**config.mk**
```make
export PLATFORM = ihp-sg13g2
export DESIGN_NAME = i2s_rx
export DESIGN_NICKNAME = d
export VERILOG_FILES = /design/src/rtl/i2s_rx.sv
export SDC_FILE = /design/constraint.sdc
export NUM_CORES = 1
export LEC_CHECK = 0
export BUFFER_PORTS_ARGS = -buffer_cell sg13g2_buf_2
export CORE_MARGIN = 30
export CORE_UTILIZATION = 40
export DETAILED_ROUTE_END_ITERATION = 7
export PLACE_DENSITY = 0.67
export SETUP_SLACK_MARGIN = 0.02
export SYNTH_ARGS = -nofsm -noshare
export SYNTH_HDL_FRONTEND = slang
export SYNTH_SLANG_ARGS = --single-unit
```
**constraint.sdc**
```tcl
create_clock -name clk -period 1.7 [get_ports clk]
set_input_delay 0.17 -clock clk [delete_from_list [all_inputs] [get_ports clk]]
set_output_delay 0.17 -clock clk [all_outputs]
set_load 0.05 [all_outputs]
```
**src/rtl/i2s_rx.sv**
```systemverilog
// I2S (Philips format) receiver running as a clock slave in the clk domain.
// It oversamples sclk/lrclk/sdata, assembles MSB-first left/right words,
// aligns to a full left word after enable and queues stereo pairs in a
// small FIFO with a valid/ready stream and a sticky overflow flag.
module i2s_rx #(
    parameter int SAMPLE_WIDTH = 24,
    parameter int FIFO_DEPTH   = 4
) (
    input  logic                    clk,
    input  logic                    arstn,
    input  logic                    en,
    input  logic                    i2s_sclk,
    input  logic                    i2s_lrclk,
    input  logic                    i2s_sdata,
    output logic [SAMPLE_WIDTH-1:0] sample_l,
    output logic [SAMPLE_WIDTH-1:0] sample_r,
    output logic                    sample_valid,
    input  logic                    sample_ready,
    output logic                    overflow,
    input  logic                    overflow_clr
);

    localparam int CNT_W  = $clog2(SAMPLE_WIDTH + 1);
    localparam int ADDR_W = $clog2(FIFO_DEPTH);
    localparam int PTR_W  = ADDR_W + 1;
    localparam logic [CNT_W-1:0] CNT_MAX = CNT_W'(SAMPLE_WIDTH);

    typedef enum logic [1:0] {
        ST_IDLE,
        ST_SYNC,
        ST_RUN
    } state_t;

    // Synchroniser stages, packed as {sclk, lrclk, sdata}
    logic [2:0] meta_q, meta_d;
    logic [2:0] sync_q, sync_d;

    // Edge-detect stage: rise flag plus lrclk/sdata aligned with it
    logic sclk_prev_q, sclk_prev_d;
    logic rise_q, rise_d;
    logic ws_bit_q, ws_bit_d;
    logic data_bit_q, data_bit_d;

    // Word assembly and alignment
    state_t                  state_q, state_d;
    logic [SAMPLE_WIDTH-1:0] shift_q, shift_d;
    logic [CNT_W-1:0]        bit_cnt_q, bit_cnt_d;
    logic                    ws_prev_q, ws_prev_d;
    logic [SAMPLE_WIDTH-1:0] left_hold_q, left_hold_d;
    logic                    left_ok_q, left_ok_d;
    logic [SAMPLE_WIDTH-1:0] word;
    logic                    word_done;
    logic                    push_req;

    // Pair FIFO
    logic [SAMPLE_WIDTH-1:0] mem_l_q [FIFO_DEPTH];
    logic [SAMPLE_WIDTH-1:0] mem_l_d [FIFO_DEPTH];
    logic [SAMPLE_WIDTH-1:0] mem_r_q [FIFO_DEPTH];
    logic [SAMPLE_WIDTH-1:0] mem_r_d [FIFO_DEPTH];
    logic [PTR_W-1:0]        wr_ptr_q, wr_ptr_d;
    logic [PTR_W-1:0]        rd_ptr_q, rd_ptr_d;
    logic                    overflow_q, overflow_d;
    logic                    fifo_empty;
    logic                    fifo_full;
    logic                    pop;
    logic                    push_ok;

    // Two-flop synchronisers and a registered sclk rise with aligned ws/data
    always_comb begin
        meta_d      = {i2s_sclk, i2s_lrclk, i2s_sdata};
        sync_d      = meta_q;
        sclk_prev_d = sync_q[2];
        rise_d      = sync_q[2] & ~sclk_prev_q;
        ws_bit_d    = sync_q[1];
        data_bit_d  = sync_q[0];
    end

    // Bit placement, word completion and the IDLE/SYNC/RUN alignment rules
    always_comb begin
        state_d     = state_q;
        shift_d     = shift_q;
        bit_cnt_d   = bit_cnt_q;
        ws_prev_d   = ws_prev_q;
        left_hold_d = left_hold_q;
        left_ok_d   = left_ok_q;
        word        = shift_q;
        word_done   = 1'b0;
        push_req    = 1'b0;

        if (rise_q) begin
            ws_prev_d = ws_bit_q;
            for (int i = 0; i < SAMPLE_WIDTH; i++) begin
                if (int'(bit_cnt_q) == SAMPLE_WIDTH - 1 - i) begin
                    word[i] = data_bit_q;
                end
            end
            word_done = (ws_bit_q != ws_prev_q);
            if (word_done) begin
                shift_d   = '0;
                bit_cnt_d = '0;
            end else begin
                shift_d = word;
                if (bit_cnt_q != CNT_MAX) begin
                    bit_cnt_d = bit_cnt_q + CNT_W'(1);
                end
            end
        end

        case (state_q)
            ST_IDLE: begin
                state_d = ST_SYNC;
            end
            ST_SYNC: begin
                if (word_done && ws_prev_q) begin
                    state_d = ST_RUN;
                end
            end
            ST_RUN: begin
                if (word_done) begin
                    if (!ws_prev_q) begin
                        left_hold_d = word;
                        left_ok_d   = 1'b1;
                    end else if (left_ok_q) begin
                        push_req  = 1'b1;
                        left_ok_d = 1'b0;
                    end
                end
            end
            default: begin
                state_d = ST_IDLE;
            end
        endcase

        if (!en) begin
            state_d = ST_IDLE;
        end

        if (state_q == ST_IDLE) begin
            shift_d     = '0;
            bit_cnt_d   = '0;
            left_hold_d = '0;
            left_ok_d   = 1'b0;
        end
    end

    // FIFO pointer update, storage write and sticky overflow (set beats clear)
    always_comb begin
        fifo_empty = (wr_ptr_q == rd_ptr_q);
        fifo_full  = (wr_ptr_q[ADDR_W] != rd_ptr_q[ADDR_W]) &&
                     (wr_ptr_q[ADDR_W-1:0] == rd_ptr_q[ADDR_W-1:0]);
        pop        = !fifo_empty && sample_ready;
        push_ok    = push_req && (!fifo_full || pop);
        mem_l_d    = mem_l_q;
        mem_r_d    = mem_r_q;
        wr_ptr_d   = wr_ptr_q;
        rd_ptr_d   = rd_ptr_q;

        if (push_ok) begin
            mem_l_d[wr_ptr_q[ADDR_W-1:0]] = left_hold_q;
            mem_r_d[wr_ptr_q[ADDR_W-1:0]] = word;
            wr_ptr_d = wr_ptr_q + PTR_W'(1);
        end
        if (pop) begin
            rd_ptr_d = rd_ptr_q + PTR_W'(1);
        end

        if (push_req && !push_ok) begin
            overflow_d = 1'b1;
        end else if (overflow_clr) begin
            overflow_d = 1'b0;
        end else begin
            overflow_d = overflow_q;
        end
    end

    // All state registers, cleared by the asynchronous active-low reset
    always_ff @(posedge clk or negedge arstn) begin
        if (!arstn) begin
            meta_q      <= '0;
            sync_q      <= '0;
            sclk_prev_q <= 1'b0;
            rise_q      <= 1'b0;
            ws_bit_q    <= 1'b0;
            data_bit_q  <= 1'b0;
            state_q     <= ST_IDLE;
            shift_q     <= '0;
            bit_cnt_q   <= '0;
            ws_prev_q   <= 1'b0;
            left_hold_q <= '0;
            left_ok_q   <= 1'b0;
            wr_ptr_q    <= '0;
            rd_ptr_q    <= '0;
            overflow_q  <= 1'b0;
            for (int i = 0; i < FIFO_DEPTH; i++) begin
                mem_l_q[i] <= '0;
                mem_r_q[i] <= '0;
            end
        end else begin
            meta_q      <= meta_d;
            sync_q      <= sync_d;
            sclk_prev_q <= sclk_prev_d;
            rise_q      <= rise_d;
            ws_bit_q    <= ws_bit_d;
            data_bit_q  <= data_bit_d;
            state_q     <= state_d;
            shift_q     <= shift_d;
            bit_cnt_q   <= bit_cnt_d;
            ws_prev_q   <= ws_prev_d;
            left_hold_q <= left_hold_d;
            left_ok_q   <= left_ok_d;
            wr_ptr_q    <= wr_ptr_d;
            rd_ptr_q    <= rd_ptr_d;
            overflow_q  <= overflow_d;
            mem_l_q     <= mem_l_d;
            mem_r_q     <= mem_r_d;
        end
    end

    // Stream outputs: head pair, or zero while the FIFO is empty
    always_comb begin
        sample_valid = !fifo_empty;
        overflow     = overflow_q;
        sample_l     = '0;
        sample_r     = '0;
        if (!fifo_empty) begin
            sample_l = mem_l_q[rd_ptr_q[ADDR_W-1:0]];
            sample_r = mem_r_q[rd_ptr_q[ADDR_W-1:0]];
        end
    end

endmodule

```
; After elaboration in Yosys (flattened, before gate mapping)
; Index checks and enable logic that the tools add are counted.
; W data, S select, Z words.
[totals]
wordCells = 149
ff_bits = 266
[op_classes]
n_mux = 62
add_sub_neg = 3
n_eq_ne = 33
reduce_logical = 21
magnitude_cmp = 3
bitwise = 4
[ops]
columns = op, n
row1 = $mux W24, 15
row2 = $bwmux W96, 2
row3 = $bmux W24 S2, 2
row4 = $eq A5 B5 Y1 const B, 16
row5 = $demux W24 S2, 1
row6 = $mux W1, 35
row7 = $eq A5 B4 Y1 const B, 4
row8 = $mux W5, 4
row9 = $eq A5 B3 Y1 const B, 2
row10 = $reduce_bool A2 Y1, 4
row11 = $add A3 B1 Y3 const B, 2
row12 = $ge A3 B3 Y1 const B, 2
row13 = $logic_and A1 B1 Y1, 6
row14 = $not A2 Y3, 2
row15 = $pmux W2 S3, 1
row16 = $reduce_and A2 Y1, 3
row17 = $add A5 B1 Y5 const B, 1
row18 = $eq A5 B2 Y1 const B, 1
row19 = $logic_not A5 Y1, 1
row20 = $ne A5 B5 Y1 const B, 1
row21 = $mux W2, 2
row22 = $eq A3 B3 Y1, 1
row23 = $logic_not A1 Y1, 3
row24 = $lt A3 B1 Y1 const B, 1
row25 = 13 further kinds, 14

; Longest topological paths before layout
; Gate-level depths: netlist of run 1.
[depth]
ltp_word = 8
ltp_mapped = 9
mapped_depth_nobuf = 4

; Least setup slack after synthesis of run 1
; Ideal clock, no wire load.
[synth_timing]
kind = reg2reg
startpoint = register ws_prev_q
endpoint = register mem_r_q[51] (netlist bit)
n_path_buf = 4
slack_ps = 376
path_stages_with_launch = 9
setup_time_ps = 122
t_arrival_ps = 1202
cell_sequence = dfrbpq_1 > buf_8 > nand3b_1 > nor4_2 > and4_1 > buf_8 > buf_16 > buf_16 > mux2_1
[synth_between]
elab_chain_len = 5
[synth_lines]
columns = element, line
row1 = "start, declared", 48  ; logic ws_prev_q, ws_prev_d;
row2 = "start signal, assigned", 208  ; ws_prev_q <= ws_prev_d;
row3 = $ne A1 B1 Y1, 97  ; word_done = (ws_bit_q != ws_prev_q);
row4 = $mux W1, 90  ; if (rise_q) begin
row5 = $mux W1 (*), 119  ; if (word_done) begin
row6 = $mux W1 (*), 109  ; case (state_q)
row7 = $logic_and A1 B1 Y1 (*), 152  ; push_ok = push_req && (!fifo_full || pop);
row8 = "end signal, assigned", 215  ; mem_r_q <= mem_r_d;
row9 = "end, declared", 58  ; logic [SAMPLE_WIDTH-1:0] mem_r_q [FIFO_DEPTH];
; Mark *: on every way between the ends. The rest lies on a longest branch, timed or not.
; A chain may end at the register's enable or synchronous reset.

; Final worst setup path of run 1
[layout_timing]
startpoint = register rd_ptr_q[0]
endpoint = register mem_l_q[6] (netlist bit)
[layout_between]
elab_chain_len = 5
[layout_lines]
columns = element, line
row1 = "start, declared", 61  ; logic [PTR_W-1:0] rd_ptr_q, rd_ptr_d;
row2 = "start signal, assigned", 212  ; rd_ptr_q <= rd_ptr_d;
row3 = $eq A3 B3 Y1 / $eq A2 B2 Y1 (equally long branches), "148, 150"
row4 = $logic_not A1 Y1 / $logic_and A1 B1 Y1 (equally long branches), n/a
row5 = $logic_and A1 B1 Y1 / $logic_not A1 Y1 (equally long branches), "151, 152"
row6 = $logic_or A1 B1 Y1 (*), 152
row7 = $logic_and A1 B1 Y1 (*), 152
row8 = "end signal, assigned", 214  ; mem_l_q <= mem_l_d;
row9 = "end, declared", 56  ; logic [SAMPLE_WIDTH-1:0] mem_l_q [FIFO_DEPTH];
; Marks and branches as above.

==> results.py, run 1 <==
metrics = {
    "status": {
        "run_status": "finished clean",
    },
    "global_route": {
        "grt_max_degree": 9,
        "grt_pass1_vias": 8518,
        "grt_pass1_wl_microns": 60800,
        "antenna_found_initial": 0,
        "grt_overflow": 0,
        "gr-usage-all-layers": 0.0576,
    },
    "timing": {
        "setup_violations": 0,
        "final-hold-violation-count": 0,
        "clock.fmax_ghz": 0.640,
        "period_minus_slack_ns": 1.56,
        "fin_tns_setup_ns": 0,
        "drv_slew": 0,
        "fin_skew_ns": 0.00709,
        "tightestPinTransition_ns": 0.309,
        "min_period_over_period": 0.919,
        "max-slew-margin-rel": 0.877,
        "rsz0062_at_grt": "true",
        "drv_fanout": 0,
        "hold_slack_ns": 0.0906,
    },
    "worst_hold_path": {
        "hold_path.class": "input port to flop",
    },
    "placement": {
        "placed_area_sq_um": 23600,
        "place_hpwl_microns": 29100,
        "gp_congestion": 0.473,
        "port_buffers": 57,
    },
    "floorplanning": {
        "taps": 0,
        "rows": 63,
        "dieArea_sq_um": 89900,
        "coreArea_sq_um": 57000,
        "die_h_microns": 300,
        "die_w_microns": 300,
        "start_util": 0.404,
        "io_pins": 58,
    },
    "synthesis": {
        "synth_warnings": 1,
        "synth_area_leaders": "dfrbpq_1, mux2_1, mux4_1",
        "synth.cell_area_sq_um": 23000,
        "ys_ff_latch": 266,
        "yosysTopAreaCell": "dfrbpq_1",
        "yosys.area.top_type_share": 0.566,
        "synth-compound-area-share": 0.0419,
        "ys_seq_area_frac": 0.566,
        "synth-xor-area-share": 0.00694,
        "synth_comb_area_leader": "multiplexers",
        "yosysUniqueCellTypes": 29,
        "ys.flop_type": "dfrbpq_1",
        "netlist_instances": 925,
        "synth_mux_area_frac": 0.250,
        "yosys.area_share.simple": 0.0809,
        "syn_avg_cell_area_sq_um": 24.9,
        "synth_fp_nets": 933,
    },
    "clock_network": {
        "clockBufferDepth": 3,
        "cts_buffers": 43,
        "cts-root-buf": "buf_8",
        "htree_levels": 3,
        "clk_latency_ns": 0.30,
        "cts_tree": "built",
        "cts.clk_slew.worst_paths_ns": 0.03,
        "cts.sinks": 266,
    },
    "worst_setup_path": {
        "critPathMaxStageDelay_ns": 0.25,
        "crit_chain": "xnor2_1 > nand4_1 > buf_1 > nand4_1 > buf_4 > buf_1 > mux2_1",
        "worstSetupPathType": "flop to flop",
        "worst_ep_required_time_ns": 1.88,
        "cp_max_fo": 8,
        "cpMaxStageDelayCell": "dfrbpq_2",
        "crit_path_start_kind": "flop",
        "endpoint_kind": "flop",
        "critPathArrivalTime_ns": 1.74,
    },
    "cells_and_area": {
        "final_nets": 1116,
        "final_cell_area_sq_um": 25900,
        "antenna_cells": 0,
        "layout_commonest_cell": "dfrbpq_1",
        "drive_above_1_share": 0.130,
        "mostFrequentLayoutCells": "dfrbpq_1, mux2_1, buf_1",
        "area_delta_synth_final_pct": 12.3,
        "fin_util": 0.453,
    },
    "route": {
        "dr_wl_metal4_microns": 625,
        "vias": 7623,
        "dr.pass1.iters": 4,
        "drtAntennaViolNets": 0,
        "wl_microns": 39600,
        "routed.top_layer": "Metal5",
        "remaining_drc_errors": 0,
        "drt-vias-per-instance": 6.85,
        "wl_metal2_microns": 19500,
        "metal3_wirelength_microns": 19500,
        "wire_per_inst_microns": 35.6,
        "drt-initial-drc-count": 290,
    },
    "power": {
        "power_mw": 16.6,
        "powerDensity_nw_per_um2": 641,
        "leakagePower_nw": 2140,
        "vdd_drop_max_v": 0.0140,
    },
    "run": {
        "maxCapViolCount": 0,
    },
}
[synthesized netlist by cell type, types with 2 or more instances]
cell        n
a21o_1     53
a21oi_1     2
and2_1     89
buf_1      57
buf_16     11
buf_2       4
buf_4      10
buf_8       4
dfrbpq_1  266
inv_1       9
mux2_1    217
mux4_1     48
nand2_1     7
nand2b_1    9
nand3_1     5
nand3b_1    7
nand4_1     5
nor2_1     22
nor2b_1     2
nor3_1     42
nor4_1      5
o21ai_1    30
or2_1       5
or3_1       2
xnor2_1     9
xor2_1      2
[power breakdown]
group / switching, mW / internal [mW] / total [mW]
Sequential: 0.0519 / 8.54 / 8.59
Combinational: 0.814 / 1.41 / 2.23
Clock: 1.87 / 3.88 / 5.75
[critical path: cells and delay by family, from the launching register on]
| family | cells | cell delay, ns |
|---|---|---|
| flops | 1 | 0.25 |
| mux | 1 | 0.21 |
| xor+xnor | 1 | 0.13 |
| buf+inv | 3 | 0.53 |
| simple gates | 2 | 0.32 |
[worst paths after layout]
path | end | cells past startpoint | slack [ns] | from
worst max register to register | mem_l_q[6] | 7 | 0.14 | rd_ptr_q[0]
worst max-delay path | mem_l_q[6] | 7 | 0.14 | rd_ptr_q[0]
worst min register to register | sync_q[1] | 0 | 0.19 | meta_q[1]
min in group asynchronous | bit_cnt_q[3] | 2 | 0.36 | arstn
worst min-delay path | rd_ptr_q[0] | 3 | 0.09 | sample_ready
max in group asynchronous | mem_r_q[89] | 4 | 0.92 | arstn
[registers in the layout, indices dropped and copies added (netlist names), 2 cells and up]
| name | flops |
|---|---|
| rd_ptr_q | 3 |
| meta_q | 3 |
| left_hold_q | 24 |
| bit_cnt_q | 5 |
| mem_l_q | 96 |
| mem_r_q | 96 |
| wr_ptr_q | 3 |
| state_q | 2 |
| sync_q | 3 |
| shift_q | 24 |
[per-layer routing]
| metal | GRT usage | up-vias |
|---|---|---|
| Metal3 | 0.102 | 72 |
| Metal5 | 0 | - |
| Metal2 | 0.130 | 3615 |
| Metal1 | - | 3934 |
| Metal4 | 0 | 2 |
[kinds of logic after synthesis]
logic type,after synthesis
AO/OA/AOI/OAI,85
XOR/XNOR,11
buffers and inverters,95
flip-flops,266
multiplexers,265
AND/OR/NAND/NOR,203
[cell type report]
| cell class | count | area, sq um |
|---|---|---|
| Clock buffer | 50 | 2070 |
| Timing Repair Buffer | 224 | 1950 |
| Fill cell | 3151 | 31200 |
| Inverter | 9 | 49.0 |
| Sequential cell | 266 | 13000 |
| Multi-Input combinational cell | 564 | 8750 |
[metrics by stage]
stage	setup slack [ns]	instances
6_report	0.138	1113
2_1_floorplan	0.376	925
4_1_cts	0.0209	1111
3_3_place_gp	0.128	1055
3_5_place_dp	0.122	1055
5_1_grt	0.0109	1113
[repair_timing]
action / CTS / global route
cloned: 0 / 0
hold endpoints to repair: 6 / 0
endpoints found under the setup margin: 48 / 109
pin swaps: 0 / 1
setup buffers: 1 / 2
hold buffers: 5 / 0
resized for setup: 8 / 3
Power figures use the tool's default switching activity.
==> inputs of run 2 (changes only) <==
- ABC_AREA: not set -> 1
- PLACE_DENSITY: 0.67 -> 0.66
==> results.py, run 2 <==
metrics = {
    "power": {
        "leakagePower_nw": 2140,
        "p_sw_mw": 4.08,
        "pwr-share-clk": 0.330,
        "vdd_drop_max_v": 0.0259,
        "powerDensity_nw_per_um2": 641,
        "power_frac_comb": 0.179,
        "internal-power_mw": 13.4,
        "switching_share": 0.233,
        "power_mw": 17.5,
        "p_seq_frac": 0.491,
    },
    "synthesis": {
        "yosys.cell_count.top_type": "nand2_1",
        "yosysTopAreaCell": "dfrbpq_1",
        "ys_seq_area_frac": 0.545,
        "synth_area_leaders": "dfrbpq_1, nand2_1, o21ai_1",
        "synth.cell_area_sq_um": 23900,
        "ys_ff_latch": 266,
        "yosysUniqueCellTypes": 27,
        "syn_avg_cell_area_sq_um": 15.3,
        "ys_top_cells_by_count": "nand2_1, dfrbpq_1, o21ai_1",
        "netlist_instances": 1561,
        "yosys.area.top_type_share": 0.545,
        "ys.flop_type": "dfrbpq_1",
        "synth_warnings": 1,
        "synth_fp_nets": 1569,
    },
    "timing": {
        "clock.fmax_ghz": 0.628,
        "setup_violations": 0,
        "period_minus_slack_ns": 1.59,
        "drv_fanout": 0,
        "tightestPinTransition_ns": 0.357,
        "fin_tns_setup_ns": 0,
        "min_period_over_period": 0.937,
        "max-slew-margin-rel": 0.858,
        "rsz0062_at_grt": "true",
        "final-hold-violation-count": 0,
        "fin_skew_ns": 0.0149,
        "drv_slew": 0,
        "hold_slack_ns": 0.0438,
    },
    "global_route": {
        "grt_pass1_vias": 11064,
        "grt_overflow": 0,
        "grt_pass1_wl_microns": 73000,
        "gr-usage-all-layers": 0.0654,
        "grt_max_degree": 9,
        "antenna_found_initial": 0,
    },
    "route": {
        "wire_per_inst_microns": 26.2,
        "dr.pass1.iters": 5,
        "vias": 10849,
        "wl_microns": 46700,
        "remaining_drc_errors": 0,
        "drtAntennaViolNets": 0,
        "drt-initial-drc-count": 538,
        "drt-vias-per-instance": 6.09,
    },
    "clock_network": {
        "cts_buffers": 43,
        "clk_latency_ns": 0.31,
        "htree_levels": 3,
        "cts_tree": "built",
        "clockBufferDepth": 3,
        "cts-root-buf": "buf_8",
        "cts.clk_slew.worst_paths_ns": 0.03,
        "cts.sinks": 266,
    },
    "worst_setup_path": {
        "critPathArrivalTime_ns": 1.42,
        "rrSetupSlack_ns": 0.30,
        "worstReg2RegEnd": "mem_l_q[90]",
        "crit_cells": 7,
        "critPathBufInv": 4,
        "worst_ep_required_time_ns": 1.53,
        "worstSetupPathType": "flop to output port",
        "r2r_cells": 10,
        "r2r_start": "state_q[0]",
        "endpoint_kind": "output port",
        "crit_path_start_kind": "flop",
        "path_delay_family": "buffers and inverters",
        "critPathMaxStageDelay_ns": 0.28,
        "cpMaxStageDelayCell": "a221oi_1",
        "crit_chain": "inv_2 > nor2_2 > buf_8 > buf_1 > a221oi_1 > nor2_1 > buf_4",
        "startpoint": "rd_ptr_q[1]",
        "cp_max_fo": 8,
    },
    "cells_and_area": {
        "layout_commonest_cell": "nand2_1",
        "top_regs": "mem_l_q x96, mem_r_q x96",
        "final_nets": 1785,
        "antenna_cells": 0,
        "area_delta_synth_final_pct": 14.3,
        "mostFrequentLayoutCells": "nand2_1, dfrbpq_1, o21ai_1",
        "drive_above_1_share": 0.125,
    },
    "floorplanning": {
        "io_pins": 58,
        "start_util": 0.405,
        "coreArea_sq_um": 59000,
        "taps": 0,
        "rows": 64,
        "die_h_microns": 305,
        "die_w_microns": 305,
        "dieArea_sq_um": 92700,
    },
    "placement": {
        "gp_congestion": 0.483,
        "port_buffers": 57,
        "place_hpwl_microns": 35400,
    },
    "worst_hold_path": {
        "hold_path.class": "input port to flop",
        "min_path_cells": 3,
        "min_to": "state_q[0]",
        "hp-start": "en",
    },
    "status": {
        "run_status": "finished clean",
    },
    "run": {
        "maxCapViolCount": 0,
    },
}
==> run 2: kinds of logic after synthesis <==
family          Yosys count  share of synthesized area
compound gates          280                      0.117
flops                   266                      0.545
simple gates            736                      0.238
xor+xnor                  7                    0.00425
buf+inv                 272                     0.0952
==> run 2: final cells by class <==
type	instances	area, sq um
timing repair buffer	269	2610
inverter	174	985
fill	3463	31600
clock buffer	50	2070
multi-input combinational	1023	8640
sequential	266	13000
==> run 2: worst reg2reg max path, delay by kind of cell (launching register included) <==
kind	cells	stage delay, ns
AND/OR/NAND/NOR	5	0.53
AO/OA/AOI/OAI	1	0.05
buffers and inverters	4	0.51
flip-flops	1	0.18
==> run 2: metal layers <==
metal | wire (microns) | track usage | part of all wire | vias to the layer above
Metal1 | - | - | - | 5631
Metal2 | 23600 | 0.153 | 0.51 | 5032
Metal3 | 21800 | 0.111 | 0.47 | 186
Metal4 | 1320 | 0.00201 | 0.028 | 0
Metal5 | 0 | 0 | 0 | -
==> run 2: worst max path at each step <==
stage | end | slack [ns]
final | sample_r[22] | 0.11
after global routing | sample_l[0] | -0.009
after CTS | sample_l[1] | 0.02
after detailed placement | sample_r[8] | 0.14
after global placement | sample_r[8] | 0.17
after floorplan | sample_l[19] | 0.48
==> run 2: metrics by stage <==
stage	util	setup slack, ns	cell area [sq um]	std cells
floorplan	-	0.482	23900	1561
global placement	0.421	0.166	24800	1726
detailed placement	0.421	0.140	24800	1726
CTS	0.458	0.0227	27000	1782
global route	0.464	-0.00872	27300	1782
finish	0.464	0.107	27300	1782
==> run 2: repair_timing <==
action | 4_1_cts | 5_1_grt
hold buffers | 3 | 0
setup buffers | 3 | 0
gates resized for setup | 16 | 63
endpoints found under the setup margin | 49 | 49
endpoints found under the hold margin | 3 | 0
pin swaps | 1 | 3
==> run 2: power by group through the flow <==
stage | clock, mW | sequential (mW) | combinational, mW
2_1_floorplan | 0 | 8.64 | 1.77
3_3_place_gp | 0 | 8.66 | 2.84
3_5_place_dp | 0 | 8.66 | 2.86
4_1_cts | 5.83 | 8.59 | 2.94
5_1_grt | 6.06 | 8.60 | 3.42
6_report | 5.78 | 8.60 | 3.14
==> inputs of run 3 (changes only) <==
- clock period: 1.7 -> 1.65 ns (I/O delays scaled with it)
==> results.py, run 3 (synthesis gave the netlist of run 2 again) <==
metrics = {
    "status": {
        "run_status": "finished clean",
    },
    "timing": {
        "rsz0062_at_grt": "true",
        "tightestPinTransition_ns": 0.409,
        "fin_skew_ns": 0.00927,
        "hold_slack_ns": 0.0901,
        "min_period_over_period": 0.941,
        "final-hold-violation-count": 0,
        "setup_violations": 0,
        "drv_slew": 0,
        "period_minus_slack_ns": 1.55,
        "drv_fanout": 0,
        "max-slew-margin-rel": 0.837,
        "fin_tns_setup_ns": 0,
        "clock.fmax_ghz": 0.644,
    },
    "route": {
        "wl_metal2_microns": 24100,
        "drtAntennaViolNets": 0,
        "dr.pass1.iters": 4,
        "vias": 10815,
        "wl_microns": 47300,
        "drt-vias-per-instance": 6.04,
        "remaining_drc_errors": 0,
        "metal3_wirelength_microns": 22000,
        "wire_per_inst_microns": 26.4,
        "dr_wl_metal4_microns": 1190,
        "drt-initial-drc-count": 498,
    },
    "cells_and_area": {
        "register_area_sq_um": 13000,
        "layout_commonest_cell": "nand2_1",
        "fin_util": 0.469,
        "multi_input_area_sq_um": 8690,
        "antenna_cells": 0,
        "fill_cells": 3453,
        "area_delta_synth_final_pct": 15.7,
        "mostFrequentLayoutCells": "nand2_1, dfrbpq_1, o21ai_1",
        "final_nets": 1794,
        "top_regs": "mem_l_q x96, mem_r_q x96",
        "final_cells": 1791,
        "drive_above_1_share": 0.134,
    },
    "floorplanning": {
        "io_pins": 58,
        "die_h_microns": 305,
        "coreArea_sq_um": 59000,
        "dieArea_sq_um": 92700,
        "start_util": 0.405,
        "die_w_microns": 305,
        "taps": 0,
        "rows": 64,
    },
    "global_route": {
        "grt_pass1_vias": 10990,
        "grt_max_degree": 9,
        "grt_overflow": 0,
        "antenna_found_initial": 0,
        "gr-usage-all-layers": 0.0663,
        "grt_pass1_wl_microns": 73900,
    },
    "clock_network": {
        "cts_buffers": 43,
        "cts_tree": "built",
        "clockBufferDepth": 3,
        "htree_levels": 3,
        "cts-root-buf": "buf_8",
        "cts.sinks": 266,
        "clk_latency_ns": 0.31,
        "cts.clk_slew.worst_paths_ns": 0.03,
    },
    "power": {
        "leakagePower_nw": 2120,
        "power_mw": 18.4,
        "powerDensity_nw_per_um2": 665,
        "vdd_drop_max_v": 0.0201,
    },
    "run": {
        "maxCapViolCount": 0,
    },
    "placement": {
        "gp_congestion": 0.482,
        "port_buffers": 57,
        "place_hpwl_microns": 36100,
        "placed_cells": 1730,
    },
    "worst_setup_path": {
        "worst_ep_required_time_ns": 1.48,
        "crit_path_start_kind": "flop",
        "critPathArrivalTime_ns": 1.39,
        "worstSetupPathType": "flop to output port",
        "cp_max_fo": 7,
        "r2r_cells": 10,
        "endpoint_kind": "output port",
    },
    "worst_hold_path": {
        "hold_path.class": "input port to flop",
        "min_path_cells": 3,
    },
}
-- run 3: changes by cell type in the layout (fill, tap and decap cells not counted), sizes merged --
cell	delta
buf	+8
dlygate4sd3	+1
-- run 3: layout make-up --
class,instances,share of cell area
flip-flops and latches,266,0.471
inverters,174,0.0357
clock buffers,50,0.0749
multi-input cells,1023,0.314
repair buffers,278,0.104
-- run 3: path summary, 6_finish.rpt --
check / startpoint / to / slack (ns)
hold / removal: overflow_clr / overflow / 0.09
min in group asynchronous: arstn / mem_r_q[5] / 0.10
setup reg to reg: ws_bit_q / mem_l_q[45] / 0.17
setup / recovery: rd_ptr_q[0] / sample_r[6] / 0.1
max in group asynchronous: arstn / mem_r_q[38] / 0.91
hold reg to reg: meta_q[1] / sync_q[1] / 0.19
-- run 3: critical path, cell delays in order, from the launching register on --
cell and delay (ns):
dfrbpq_2 0.20, buf_8 0.09, buf_8 0.07, buf_4 0.11, buf_1 0.12, o21ai_1 0.09, a21oi_1 0.11, a221oi_1 0.06
nor2_1 0.06, buf_2 0.15
-- run 3: what timing repair did --
item | CTS | global route
setup buffers | 2 | 5
gates resized for setup | 67 | 59
setup endpoints to repair | 70 | 82
pin swaps | 8 | 14
hold endpoints to repair | 3 | 1
hold buffers | 3 | 1
-- run 3: metrics by stage --
stage	worst slack, ns	cell area [sq um]
floorplan	0.437	23900
global placement	-0.00218	24800
detailed placement	-0.0168	24800
CTS	0.0214	27200
global route	0.00529	27700
finish	0.0981	27700
-- run 3: routing by layer --
layer   up-vias  GRT usage  share of wire
Metal2     4987      0.157           0.51
Metal4        2   0.000640          0.025
Metal3      173      0.111           0.46
Metal1     5653          -              -
Metal5        -          0        0.00053
-- run 3: where the power goes --
part / total [mW] / switching (mW) / internal (mW)
clock network: 5.98 / 1.99 / 3.99
logic: 3.56 / 2.24 / 1.33
registers: 8.85 / 0.0422 / 8.81
